### src/rtl/mux_scan_sequencer_if.sv
// Bus between the mux scan sequencer and its surroundings: the scan request,
// the mux feedback and the select / result outputs.
//
// Optional feature macro: SCAN_CONTINUOUS_EN (adds the cont input).
//
//   start  scan request, sampled only while idle
//   y_in   mux output y fed back from the 4-to-1 mux
//   cont   (SCAN_CONTINUOUS_EN only) restart immediately after a completed scan
//   s1     mux select MSB (channel bit 1)
//   s2     mux select LSB (channel bit 0)
//   busy   scan in progress
//   data   last completed scan, data[k] = y sampled on channel k
//   valid  one-cycle pulse when data is updated
//
// Modports: slave = the sequencer, master = the requester/mux side.
interface mux_scan_sequencer_if;
    logic       start;
    logic       y_in;
`ifdef SCAN_CONTINUOUS_EN
    logic       cont;
`endif
    logic       s1;
    logic       s2;
    logic       busy;
    logic [3:0] data;
    logic       valid;

`ifdef SCAN_CONTINUOUS_EN
    modport slave  (input  start, y_in, cont, output s1, s2, busy, data, valid);
    modport master (output start, y_in, cont, input  s1, s2, busy, data, valid);
`else
    modport slave  (input  start, y_in, output s1, s2, busy, data, valid);
    modport master (output start, y_in, input  s1, s2, busy, data, valid);
`endif
endinterface

### src/rtl/mux_scan_sequencer.sv
// Mux scan sequencer: on a start request, steps the 4-to-1 mux selects
// through channels 0..3, holding each for DWELL cycles, samples the fed-back
// mux output on the last dwell cycle of each channel and publishes the four
// samples as a 4-bit word with a one-cycle valid pulse.
//
// Optional feature macro: SCAN_CONTINUOUS_EN -- when defined, bus.cont=1 on
// the completing edge restarts the scan at channel 0 without an idle cycle.
//
// Ports:
//   clk    system clock, rising edge
//   reset  asynchronous, active-high reset
//   bus    mux_scan_sequencer_if.slave (start, y_in, [cont], s1, s2, busy,
//          data, valid)
//
// State | meaning
// ------+-------------------------------------------------------------
// IDLE  | selects parked at 00, busy low, waiting for start
// SCAN  | selects = channel, dwell counter running, sampling y_in
module mux_scan_sequencer #(
    parameter int DWELL = 4,
    parameter int CNT_W = 8
) (
    input  logic                 clk,
    input  logic                 reset,
    mux_scan_sequencer_if.slave  bus
);
    typedef enum logic {IDLE = 1'b0, SCAN = 1'b1} state_t;

    localparam logic [CNT_W-1:0] CNT_LAST = CNT_W'(DWELL - 1);
    localparam logic [CNT_W-1:0] CNT_ONE  = CNT_W'(1);

    state_t           state_q, state_d;
    logic [1:0]       chan_q, chan_d;
    logic [CNT_W-1:0] cnt_q, cnt_d;
    logic [2:0]       shadow_q, shadow_d;
    logic [3:0]       data_q, data_d;
    logic             valid_q, valid_d;

    logic             last_dwell;
    logic             restart;

    assign last_dwell = (cnt_q == CNT_LAST);

`ifdef SCAN_CONTINUOUS_EN
    assign restart = bus.cont;
`else
    assign restart = 1'b0;
`endif

    always_ff @(posedge clk or posedge reset) begin
        if (reset) begin
            state_q  <= IDLE;
            chan_q   <= 2'd0;
            cnt_q    <= '0;
            shadow_q <= 3'b000;
            data_q   <= 4'b0000;
            valid_q  <= 1'b0;
        end else begin
            state_q  <= state_d;
            chan_q   <= chan_d;
            cnt_q    <= cnt_d;
            shadow_q <= shadow_d;
            data_q   <= data_d;
            valid_q  <= valid_d;
        end
    end

    always_comb begin
        state_d  = state_q;
        chan_d   = chan_q;
        cnt_d    = cnt_q;
        shadow_d = shadow_q;
        data_d   = data_q;
        valid_d  = 1'b0;
        case (state_q)
            IDLE: begin
                if (bus.start) begin
                    state_d = SCAN;
                    chan_d  = 2'd0;
                    cnt_d   = '0;
                end
            end
            SCAN: begin
                if (last_dwell) begin
                    cnt_d = '0;
                    case (chan_q)
                        2'd0: shadow_d[0] = bus.y_in;
                        2'd1: shadow_d[1] = bus.y_in;
                        2'd2: shadow_d[2] = bus.y_in;
                        default: ;
                    endcase
                    if (chan_q != 2'd3) begin
                        chan_d = chan_q + 2'd1;
                    end else begin
                        // Channel 3 is never shadowed; it goes straight into data.
                        data_d  = {bus.y_in, shadow_q};
                        valid_d = 1'b1;
                        chan_d  = 2'd0;
                        state_d = restart ? SCAN : IDLE;
                    end
                end else begin
                    cnt_d = cnt_q + CNT_ONE;
                end
            end
            default: state_d = IDLE;
        endcase
    end

    always_comb begin
        bus.busy  = (state_q == SCAN);
        bus.s1    = (state_q == SCAN) & chan_q[1];
        bus.s2    = (state_q == SCAN) & chan_q[0];
        bus.data  = data_q;
        bus.valid = valid_q;
    end
endmodule

### src/flat_wrapper.sv
// flat-port wrapper written by rule: the top's interface ports become plain ports
module mux_scan_sequencer_flat 
#(
    parameter int DWELL = 4,
    parameter int CNT_W = 8
)
  (clk, reset, bus_start, bus_y_in, bus_s1, bus_s2, bus_busy, bus_data, bus_valid);
  mux_scan_sequencer_if bus_i ();
  input  logic clk;
  input  logic reset;
  input wire logic [$bits(bus_i.start)-1:0] bus_start;
  input wire logic [$bits(bus_i.y_in)-1:0] bus_y_in;
  output wire logic [$bits(bus_i.s1)-1:0] bus_s1;
  output wire logic [$bits(bus_i.s2)-1:0] bus_s2;
  output wire logic [$bits(bus_i.busy)-1:0] bus_busy;
  output wire logic [$bits(bus_i.data)-1:0] bus_data;
  output wire logic [$bits(bus_i.valid)-1:0] bus_valid;
  assign bus_i.start = bus_start;
  assign bus_i.y_in = bus_y_in;
  assign bus_s1 = bus_i.s1;
  assign bus_s2 = bus_i.s2;
  assign bus_busy = bus_i.busy;
  assign bus_data = bus_i.data;
  assign bus_valid = bus_i.valid;
  mux_scan_sequencer #(.DWELL(DWELL), .CNT_W(CNT_W)) u_core (.clk(clk), .reset(reset), .bus(bus_i));
endmodule
### config.mk
export PLATFORM = asap7
export DESIGN_NAME = mux_scan_sequencer_flat
export DESIGN_NICKNAME = d
export VERILOG_FILES = /design/src/rtl/mux_scan_sequencer_if.sv /design/src/rtl/mux_scan_sequencer.sv /design/src/flat_wrapper.sv
export SDC_FILE = /design/constraint.sdc
export NUM_CORES = 1
export LEC_CHECK = 0
export ABC_AREA = 1
export BUFFER_PORTS_ARGS = -buffer_cell BUFx2_ASAP7_75t_R
export CAP_MARGIN = 20
export CORE_MARGIN = 3
export CORE_UTILIZATION = 40
export CORNER = BC
export CTS_BUF_LIST = BUFx2_ASAP7_75t_R BUFx4_ASAP7_75t_R BUFx8_ASAP7_75t_R
export DETAILED_ROUTE_END_ITERATION = 8
export HOLD_SLACK_MARGIN = 5.0
export PLACE_DENSITY = 0.68
export SLEW_MARGIN = 10
export SYNTH_ARGS = -nofsm -noshare
export SYNTH_HDL_FRONTEND = slang
export SYNTH_SLANG_ARGS = --single-unit
### constraint.sdc
# times in ps, capacitances in fF
create_clock -name clk -period 240 [get_ports clk]
set_clock_uncertainty 10 [all_clocks]
set_input_delay 12 -clock clk [delete_from_list [all_inputs] [get_ports clk]]
set_output_delay 12 -clock clk [all_outputs]
set_load 5 [all_outputs]
* Word-level counts from Yosys, hierarchy flattened
Cells that the tools add are included.
** Storage, ports and cells
- Output and inout port bits :: 8
- Register bits :: 19
- Word-level logic and storage cells :: 40
- Input bits :: 4
** Cells by class
- Multiplexer cells :: 14
- Reductions and logical operators :: 6
- Bitwise gates (word level) :: 4
- Eq/ne operators :: 6
- Add/subtract/negate cells :: 2
** Operators with widths (count)
- $mux 8 :: 2
- $pmux 8 s2 :: 1
- $reduce_and 3->1 :: 4
- $add 8x1->8 const B :: 1
- $eq 8x2->1 const B :: 1
- $mux 1 :: 6
- $mux 2 :: 3
- $ne 2x2->1 const B :: 3
- $pmux 2 s2 :: 1
- $add 2x1->2 const B :: 1
- $and 1x1->1 :: 2
- $eq 2x1->1 const B :: 1
- $eq 2x2->1 const B :: 1
- $logic_not 2->1 :: 1
- $not 1->1 :: 2
- $pmux 1 s2 :: 1
- $reduce_and 2->1 :: 1

* Longest topological paths before layout
Gate-level depths: netlist (run 1).
- Depth in word-level cells :: 4
- Mapped depth :: 7
- Depth with buffers taken out :: 7

* Worst setup path before layout (run 1)
No wires, ideal clock.
- Path type :: reg2reg
- Start point :: register u_core.cnt_q[5]
- End point :: register u_core.shadow_q[0]
- Required time :: 215.1 ps
- Stages on the path, launching flop included :: 7
- Setup time :: 14.9 ps
- Buffers on the path :: 1
- Setup slack :: 63.6 ps
- Period minus slack after synthesis :: 176.4 ps
- Data arrival time :: 151.5 ps
- Cell sequence :: DFFASRHQNx1 AND2x2 NAND2x1 NOR2x2 BUFx12f AO21x2 NAND2x2
** On the way
- Cells in the longest elaborated chain, start to end :: 2
** Ends and longest elaborated chain
- from (decl) :: line mux_scan_sequencer.sv:34 : logic [CNT_W-1:0] cnt_q, cnt_d;
- from (signal assigned) :: line mux_scan_sequencer.sv:61 : cnt_q <= cnt_d;
- $eq 8x2->1 :: line mux_scan_sequencer.sv:42 : assign last_dwell = (cnt_q == CNT_LAST);
- $reduce_and 3->1 (no line)
- to (signal assigned) :: line mux_scan_sequencer.sv:62 : shadow_q <= shadow_d;
- to (decl) :: line mux_scan_sequencer.sv:35 : logic [2:0] shadow_q, shadow_d;
Every way passes these cells.
A chain may end at the register's enable or synchronous reset.

* Final worst setup path (run 1)
- Start point :: register u_core.cnt_q[5]
- End point :: register u_core.data_q[3], in the netlist u_core.bus.data[3]
** On the way
- Cells in the longest elaborated chain, start to end :: 2
** Ends and longest elaborated chain
- $eq 8x2->1 :: line mux_scan_sequencer.sv:42
- $reduce_and 3->1 (no line)
- to (signal assigned) :: line mux_scan_sequencer.sv:63 : data_q <= data_d;
- to (decl) :: line mux_scan_sequencer.sv:36 : logic [3:0] data_q, data_d;
Every way passes these cells.

==> run metrics, run 1 <==
unrepaired setup endpoints after global routing false; Slew Viols, Final 0; chip width 12.6 um; Netlist Area Pre-Place 17.4 um^2; Synth cell types 27; first-pass GRT wire length 470 um; Critical Path End Type register; Synth Instances 121; Nets 162; Area growth syn-to-layout 18.0%; final setup fails 0; simple-gate portion of the synthesized area 0.336; M2 Resource Use GR 0.0494; XOR/XNOR share of the synthesized area 0.0185; DR vias 1019; adder-cell share of the synthesized area 0; Total GRT Usage 0.0222; Async SR Flop Fraction 1.00; Worst slew margin 0.638; Slew @ Worst Pin 116 ps; clk sinks 19; largest net degree at the start of global routing 20; core area 40.6 um^2; Area contributors post-synth DFFASRHQNx1 (41%), NAND3x1 (8.3%), NAND2x1 (7.0%); die area 159 um^2; setup slack at placement 49.8 ps; DRT Wirelength 271 um; DP HPWL 226 um; first drt pass iteration count 3; Ys Warns 1; initial drt markers 18; final setup margin 46.0 ps; I/O pin count 12; average size of a mapped cell 0.144 um^2; antenna-violating nets left 0; fmax 5150 MHz; Final period util 0.808; Post-CTS Setup Inserts 0; M3 Usage GRT 0.0399; # Max-Cap Violations 0; Yosys top cell area share 0.414; Hold Path Class input pin to register; clock slew at reported path FFs 27 ps; TritonCTS Buffers 3; CP delay by family, top simple AND/OR/NAND/NOR gates; Worst Path Arrival 206 ps; Vias/cell 5.02; run status complete, no violations; fill count 214; share of post-route cells with drive strength above 1 0.299; H-tree depth 1; gr busiest metal M2; clock root cell BUFx2; # rows 23; Worst setup SP type register; Final GP Congestion 0.479; worst skew pair latency 35 ps; Final min period 194 ps; vias in the first global route 1009; Cell Pwr Density 30900 nW/um^2; slowest CP cell DFFASRHQNx1; Max rail drop VDD 6.42 mV; TritonCTS clock tree done; M4 usage 0.0115; total negative slack 0 ps; crit-path max cell delay 59 ps; most frequent cell after synthesis INVx1; Synth area leader DFFASRHQNx1; leakage power 10.4 nW; most frequent cells after synthesis INVx1 (21), DFFASRHQNx1 (19), NAND2x1 (14); Synth Flop Type DFFASRHQNx1; largest family of logic cells by synthesized area simple AND/OR/NAND/NOR gates; sequential share of the synthesized area 0.414; Crit Path Max Fanout 12; die height 12.6 um; total grt overflow 0; antenna cells 0; worst path cell trace AND2x2, NAND2x1, NOR2x2, NAND2x2, INVx2, OAI21x1; flops & latches, synth 19; wire length per cell 1.33 um; count of final hold-check violations 0; drt drc 0; WP buf/inv 1; I/O Buffers 11; CTS Buffer Depth 2; compound-cell area share of the yosys netlist 0.133; Initial Util 0.428; critical path data required time 252 ps; Crit Path Class register to register
## stage by stage
| step | hold WS (ps) | instances | cell area (um^2) | total power, mW | util |
|---|---|---|---|---|---|
| floorplan | 9.48 | 139 | 18.2 | 0.546 | - |
| global placement | 25.8 | 193 | 19.8 | 0.574 | 0.487 |
| detailed placement | 26.4 | 193 | 19.8 | 0.579 | 0.487 |
| CTS | 7.56 | 203 | 20.5 | 0.641 | 0.506 |
| global route | 9.24 | 203 | 20.5 | 0.664 | 0.506 |
| finish | 9.18 | 203 | 20.5 | 0.634 | 0.506 |
## placed cells by master, fill, tap and decap left out
cell type	instances
INVx1	21
BUFx2	20
DFFASRHQNx1	19
TIEHIx1	19
NAND2x1	14
NAND3x1	9
NOR2x1	9
OAI21x1	8
AND2x2	6
NAND2x2	5
NOR2x2	3
AOI21x1	3
AND2x4	2
AO21x2	2
AND3x1	2
OA21x2	2
OAI22x1	2
AO21x1	2
INVx3	1
INVx2	1
XNOR2x2	1
XOR2x2	1
OR4x2	1
AOI22x1	1
OR4x1	1
INVx4	1
BUFx3	1
## final timing paths
path	start	end	slack, ps	cells past startpoint
setup / recovery	u_core.cnt_q[5]$_DFFE_PP0P_	u_core.bus.data[3]$_DFFE_PP0P_	46	6
setup reg to reg	u_core.cnt_q[5]$_DFFE_PP0P_	u_core.bus.data[3]$_DFFE_PP0P_	46	6
hold / removal	bus_start	u_core.chan_q[0]$_DFFE_PP0P_	9	5
hold reg to reg	u_core.bus.data[1]$_DFFE_PP0P_	u_core.bus.data[1]$_DFFE_PP0P_	28	1
max in group asynchronous	reset	u_core.cnt_q[7]$_DFFE_PP0P_	184	4
min in group asynchronous	reset	u_core.bus.data[0]$_DFFE_PP0P_	14	4
## timing repair
item,in CTS,in global routing
endpoints found under the setup margin,0,0
hold buffers,6,0
endpoints found under the hold margin,30,0
gates resized for setup,0,0
## logic make-up after synthesis
family,after synthesis
buf+inv,27
flops,19
xor+xnor,2
simple gates,52
compound gates,20
other cells,1
## worst register-to-register path, stage delays in order, from the launching register on
cell         delay (ps)
DFFASRHQNx1          59
AND2x2               25
NAND2x1              16
NOR2x2               30
NAND2x2              18
INVx2                13
OAI21x1              11
## cell type report
cell class / count / area, um^2 / share of cell area
well taps: 46 / 1.34 / 0.0654
flip-flops and latches: 19 / 7.20 / 0.351
clock inverters: 1 / 0.0875 / 0.00426
multi-input cells: 74 / 8.46 / 0.412
clock buffers: 3 / 0.219 / 0.0107
inverters: 23 / 1.05 / 0.0512
tie cells: 19 / 0.831 / 0.0405
repair buffers: 18 / 1.33 / 0.0647
## power breakdown
group          leakage [nW]  internal, mW  switching, mW
registers              2.20         0.189         0.0752
clock network         0.196        0.0198         0.0412
logic                  8.00         0.138          0.171
## sequential cells by signal, summed over array words and instances, names as in the netlist
signal            count
u_core.shadow_q       3
u_core.cnt_q          8
u_core.bus.data       4
u_core.bus.valid      1
u_core.chan_q         2
u_core.bus.busy       1
## routing by layer
layer,part of all wire,vias to the layer above,wire length [um]
M1,-,425,-
M2,0.42,562,113
M3,0.48,23,130
M4,0.066,9,18
M5,0.033,0,9
M6,0,0,0
M7,0,-,0
No activity file was read; power rests on OpenSTA's default activity.
==> run 2, diff against run 1 <==
--- a/config.mk
+++ b/config.mk
@@ -14,7 +14,7 @@
 export CTS_BUF_LIST = BUFx2_ASAP7_75t_R BUFx4_ASAP7_75t_R BUFx8_ASAP7_75t_R
 export DETAILED_ROUTE_END_ITERATION = 8
 export HOLD_SLACK_MARGIN = 5.0
-export PLACE_DENSITY = 0.68
+export PLACE_DENSITY = 0.7
 export SLEW_MARGIN = 10
 export SYNTH_ARGS = -nofsm -noshare
 export SYNTH_HDL_FRONTEND = slang
==> constraint.sdc (replaced) <==
# times in ps, capacitances in fF
create_clock -name clk -period 170 [get_ports clk]
set_clock_uncertainty 10 [all_clocks]
set_input_delay 8.5 -clock clk [delete_from_list [all_inputs] [get_ports clk]]
set_output_delay 8.5 -clock clk [all_outputs]
set_load 5 [all_outputs]
==> run metrics, run 2 (synthesized netlist as in run 1, its figures left out) <==
run status complete, no violations; Total GRT Usage 0.0231; wire length per cell 1.34 um; Slew @ Worst Pin 118 ps; share of post-route cells with drive strength above 1 0.359; TritonCTS clock tree done; most frequent cells in the layout INVx1 (20), BUFx2 (20), DFFASRHQNx1 (19), TIEHIx1 (19), NAND2x1 (13); antenna-violating nets left 0; first drt pass iteration count 2; DP HPWL 241 um; Top reg by flops u_core.cnt_q; clock slew at reported path FFs 24 ps; Slew Viols, Final 0; max FFs per register 8; initial drt markers 17; die area 159 um^2; chip width 12.6 um; critical path data required time 190 ps; Initial Util 0.428; die height 12.6 um; H-tree depth 1; CTS Buffer Depth 2; leakage power 11.4 nW; M4 routed WL 24 um; # Max-Cap Violations 0; Final Util 0.532; setup slack at placement 5.85 ps; Area growth syn-to-layout 24.2%; Worst setup SP type register; I/O Buffers 11; Max Used Layer M5; vias in the first global route 1075; fmax 6030 MHz; Crit Path Class register to register; Crit Path Max Fanout 7; M3 Wirelength 137 um; # rows 23; clock root cell BUFx2; DRT Wirelength 286 um; Final period util 0.975; fill count 230; Hold Path Class input pin to register; Worst Path Arrival 186 ps; core area 40.6 um^2; Final min period 166 ps; count of final hold-check violations 0; Min Hold Slack 6.74 ps; Nets 172; unrepaired setup endpoints after global routing false; Post-CTS Setup Inserts 0; Final GP Congestion 0.502; Cell Pwr Density 44100 nW/um^2; first-pass GRT wire length 490 um; largest net degree at the start of global routing 20; I/O pin count 12; total grt overflow 0; DRT M2 WL 113 um; drt drc 0; Critical Path End Type register; final setup fails 0; Vias/cell 5.17; final setup margin 4.23 ps; Worst slew margin 0.631; worst skew pair latency 34 ps; Final Total Pwr 0.951 mW; clk sinks 19; TritonCTS Buffers 3; DR vias 1101; Max rail drop VDD 10.3 mV; antenna cells 0
==> run 2: cell types whose count changed in the layout (fill, tap and decap cells not counted) <==
cell,delta
BUFx3,+8
BUFx4f,+1
BUFx6f,+1
INVx1,-1
INVx2,+2
INVx4,-1
NAND2x1,-1
NAND2x2,+1
NOR2x1,-1
NOR2x2,+1
==> run 2: path summary, 6_finish.rpt <==
| check | from | to | slack [ps] | cells after the start |
|---|---|---|---|---|
| worst max-delay path | u_core.cnt_q[6]$_DFFE_PP0P_ | u_core.bus.data[3]$_DFFE_PP0P_ | 4 | 7 |
| worst min-delay path | bus_start | u_core.cnt_q[5]$_DFFE_PP0P_ | 7 | 6 |
| worst max register to register | u_core.cnt_q[6]$_DFFE_PP0P_ | u_core.bus.data[3]$_DFFE_PP0P_ | 4 | 7 |
| worst min register to register | u_core.bus.data[0]$_DFFE_PP0P_ | u_core.bus.data[0]$_DFFE_PP0P_ | 29 | 1 |
| max in group asynchronous | reset | u_core.cnt_q[7]$_DFFE_PP0P_ | 116 | 4 |
| min in group asynchronous | reset | u_core.bus.data[0]$_DFFE_PP0P_ | 12 | 4 |
==> run 2: timing repair <==
item / 4_1_cts / 5_1_grt
hold endpoints to repair: 32 / 0
gates resized for setup: 0 / 2
hold buffers: 6 / 0
setup endpoints to repair: 0 / 5
==> run 2: critical path, stage by stage, from the launching register on <==
cell and delay (ps):
DFFASRHQNx1 54, NAND2x2 17, INVx2 8, NAND2x2 11
NOR2x2 17, BUFx4f 22, NAND3x1 12, OAI21x1 10
==> run 2: final cells by class <==
type	count	area, um^2	area share
Clock buffer	3	0.219	0.0101
Clock inverter	1	0.0583	0.00270
Inverter	23	1.06	0.0493
Multi-Input combinational cell	74	8.57	0.397
Sequential cell	19	7.20	0.334
Tap cell	46	1.34	0.0622
Tie cell	19	0.831	0.0385
Timing Repair Buffer	28	2.29	0.106
==> run 2: metal layers <==
| metal | track usage | up-vias |
|---|---|---|
| M1 | - | 445 |
| M2 | 0.0471 | 617 |
| M3 | 0.0444 | 30 |
| M4 | 0.0123 | 9 |
| M5 | 0.00922 | 0 |
| M6 | 0 | 0 |
| M7 | 0 | - |
==> run 2: power by group <==
group | switching (mW) | leakage [nW] | internal, mW
sequential | 0.0690 | 2.20 | 0.267
combinational | 0.299 | 9.06 | 0.237
clock | 0.0533 | 0.163 | 0.0260
total | 0.422 | 11.4 | 0.529
==> run 2: stage by stage <==
step           setup TNS, ps  instances  instance area (um^2)
6_report                   0        213                  21.6
5_1_grt                    0        213                  21.6
4_1_cts                    0        213                  21.5
3_5_place_dp               0        203                  20.8
3_3_place_gp               0        203                  20.8
2_1_floorplan          -1.44        139                  18.2
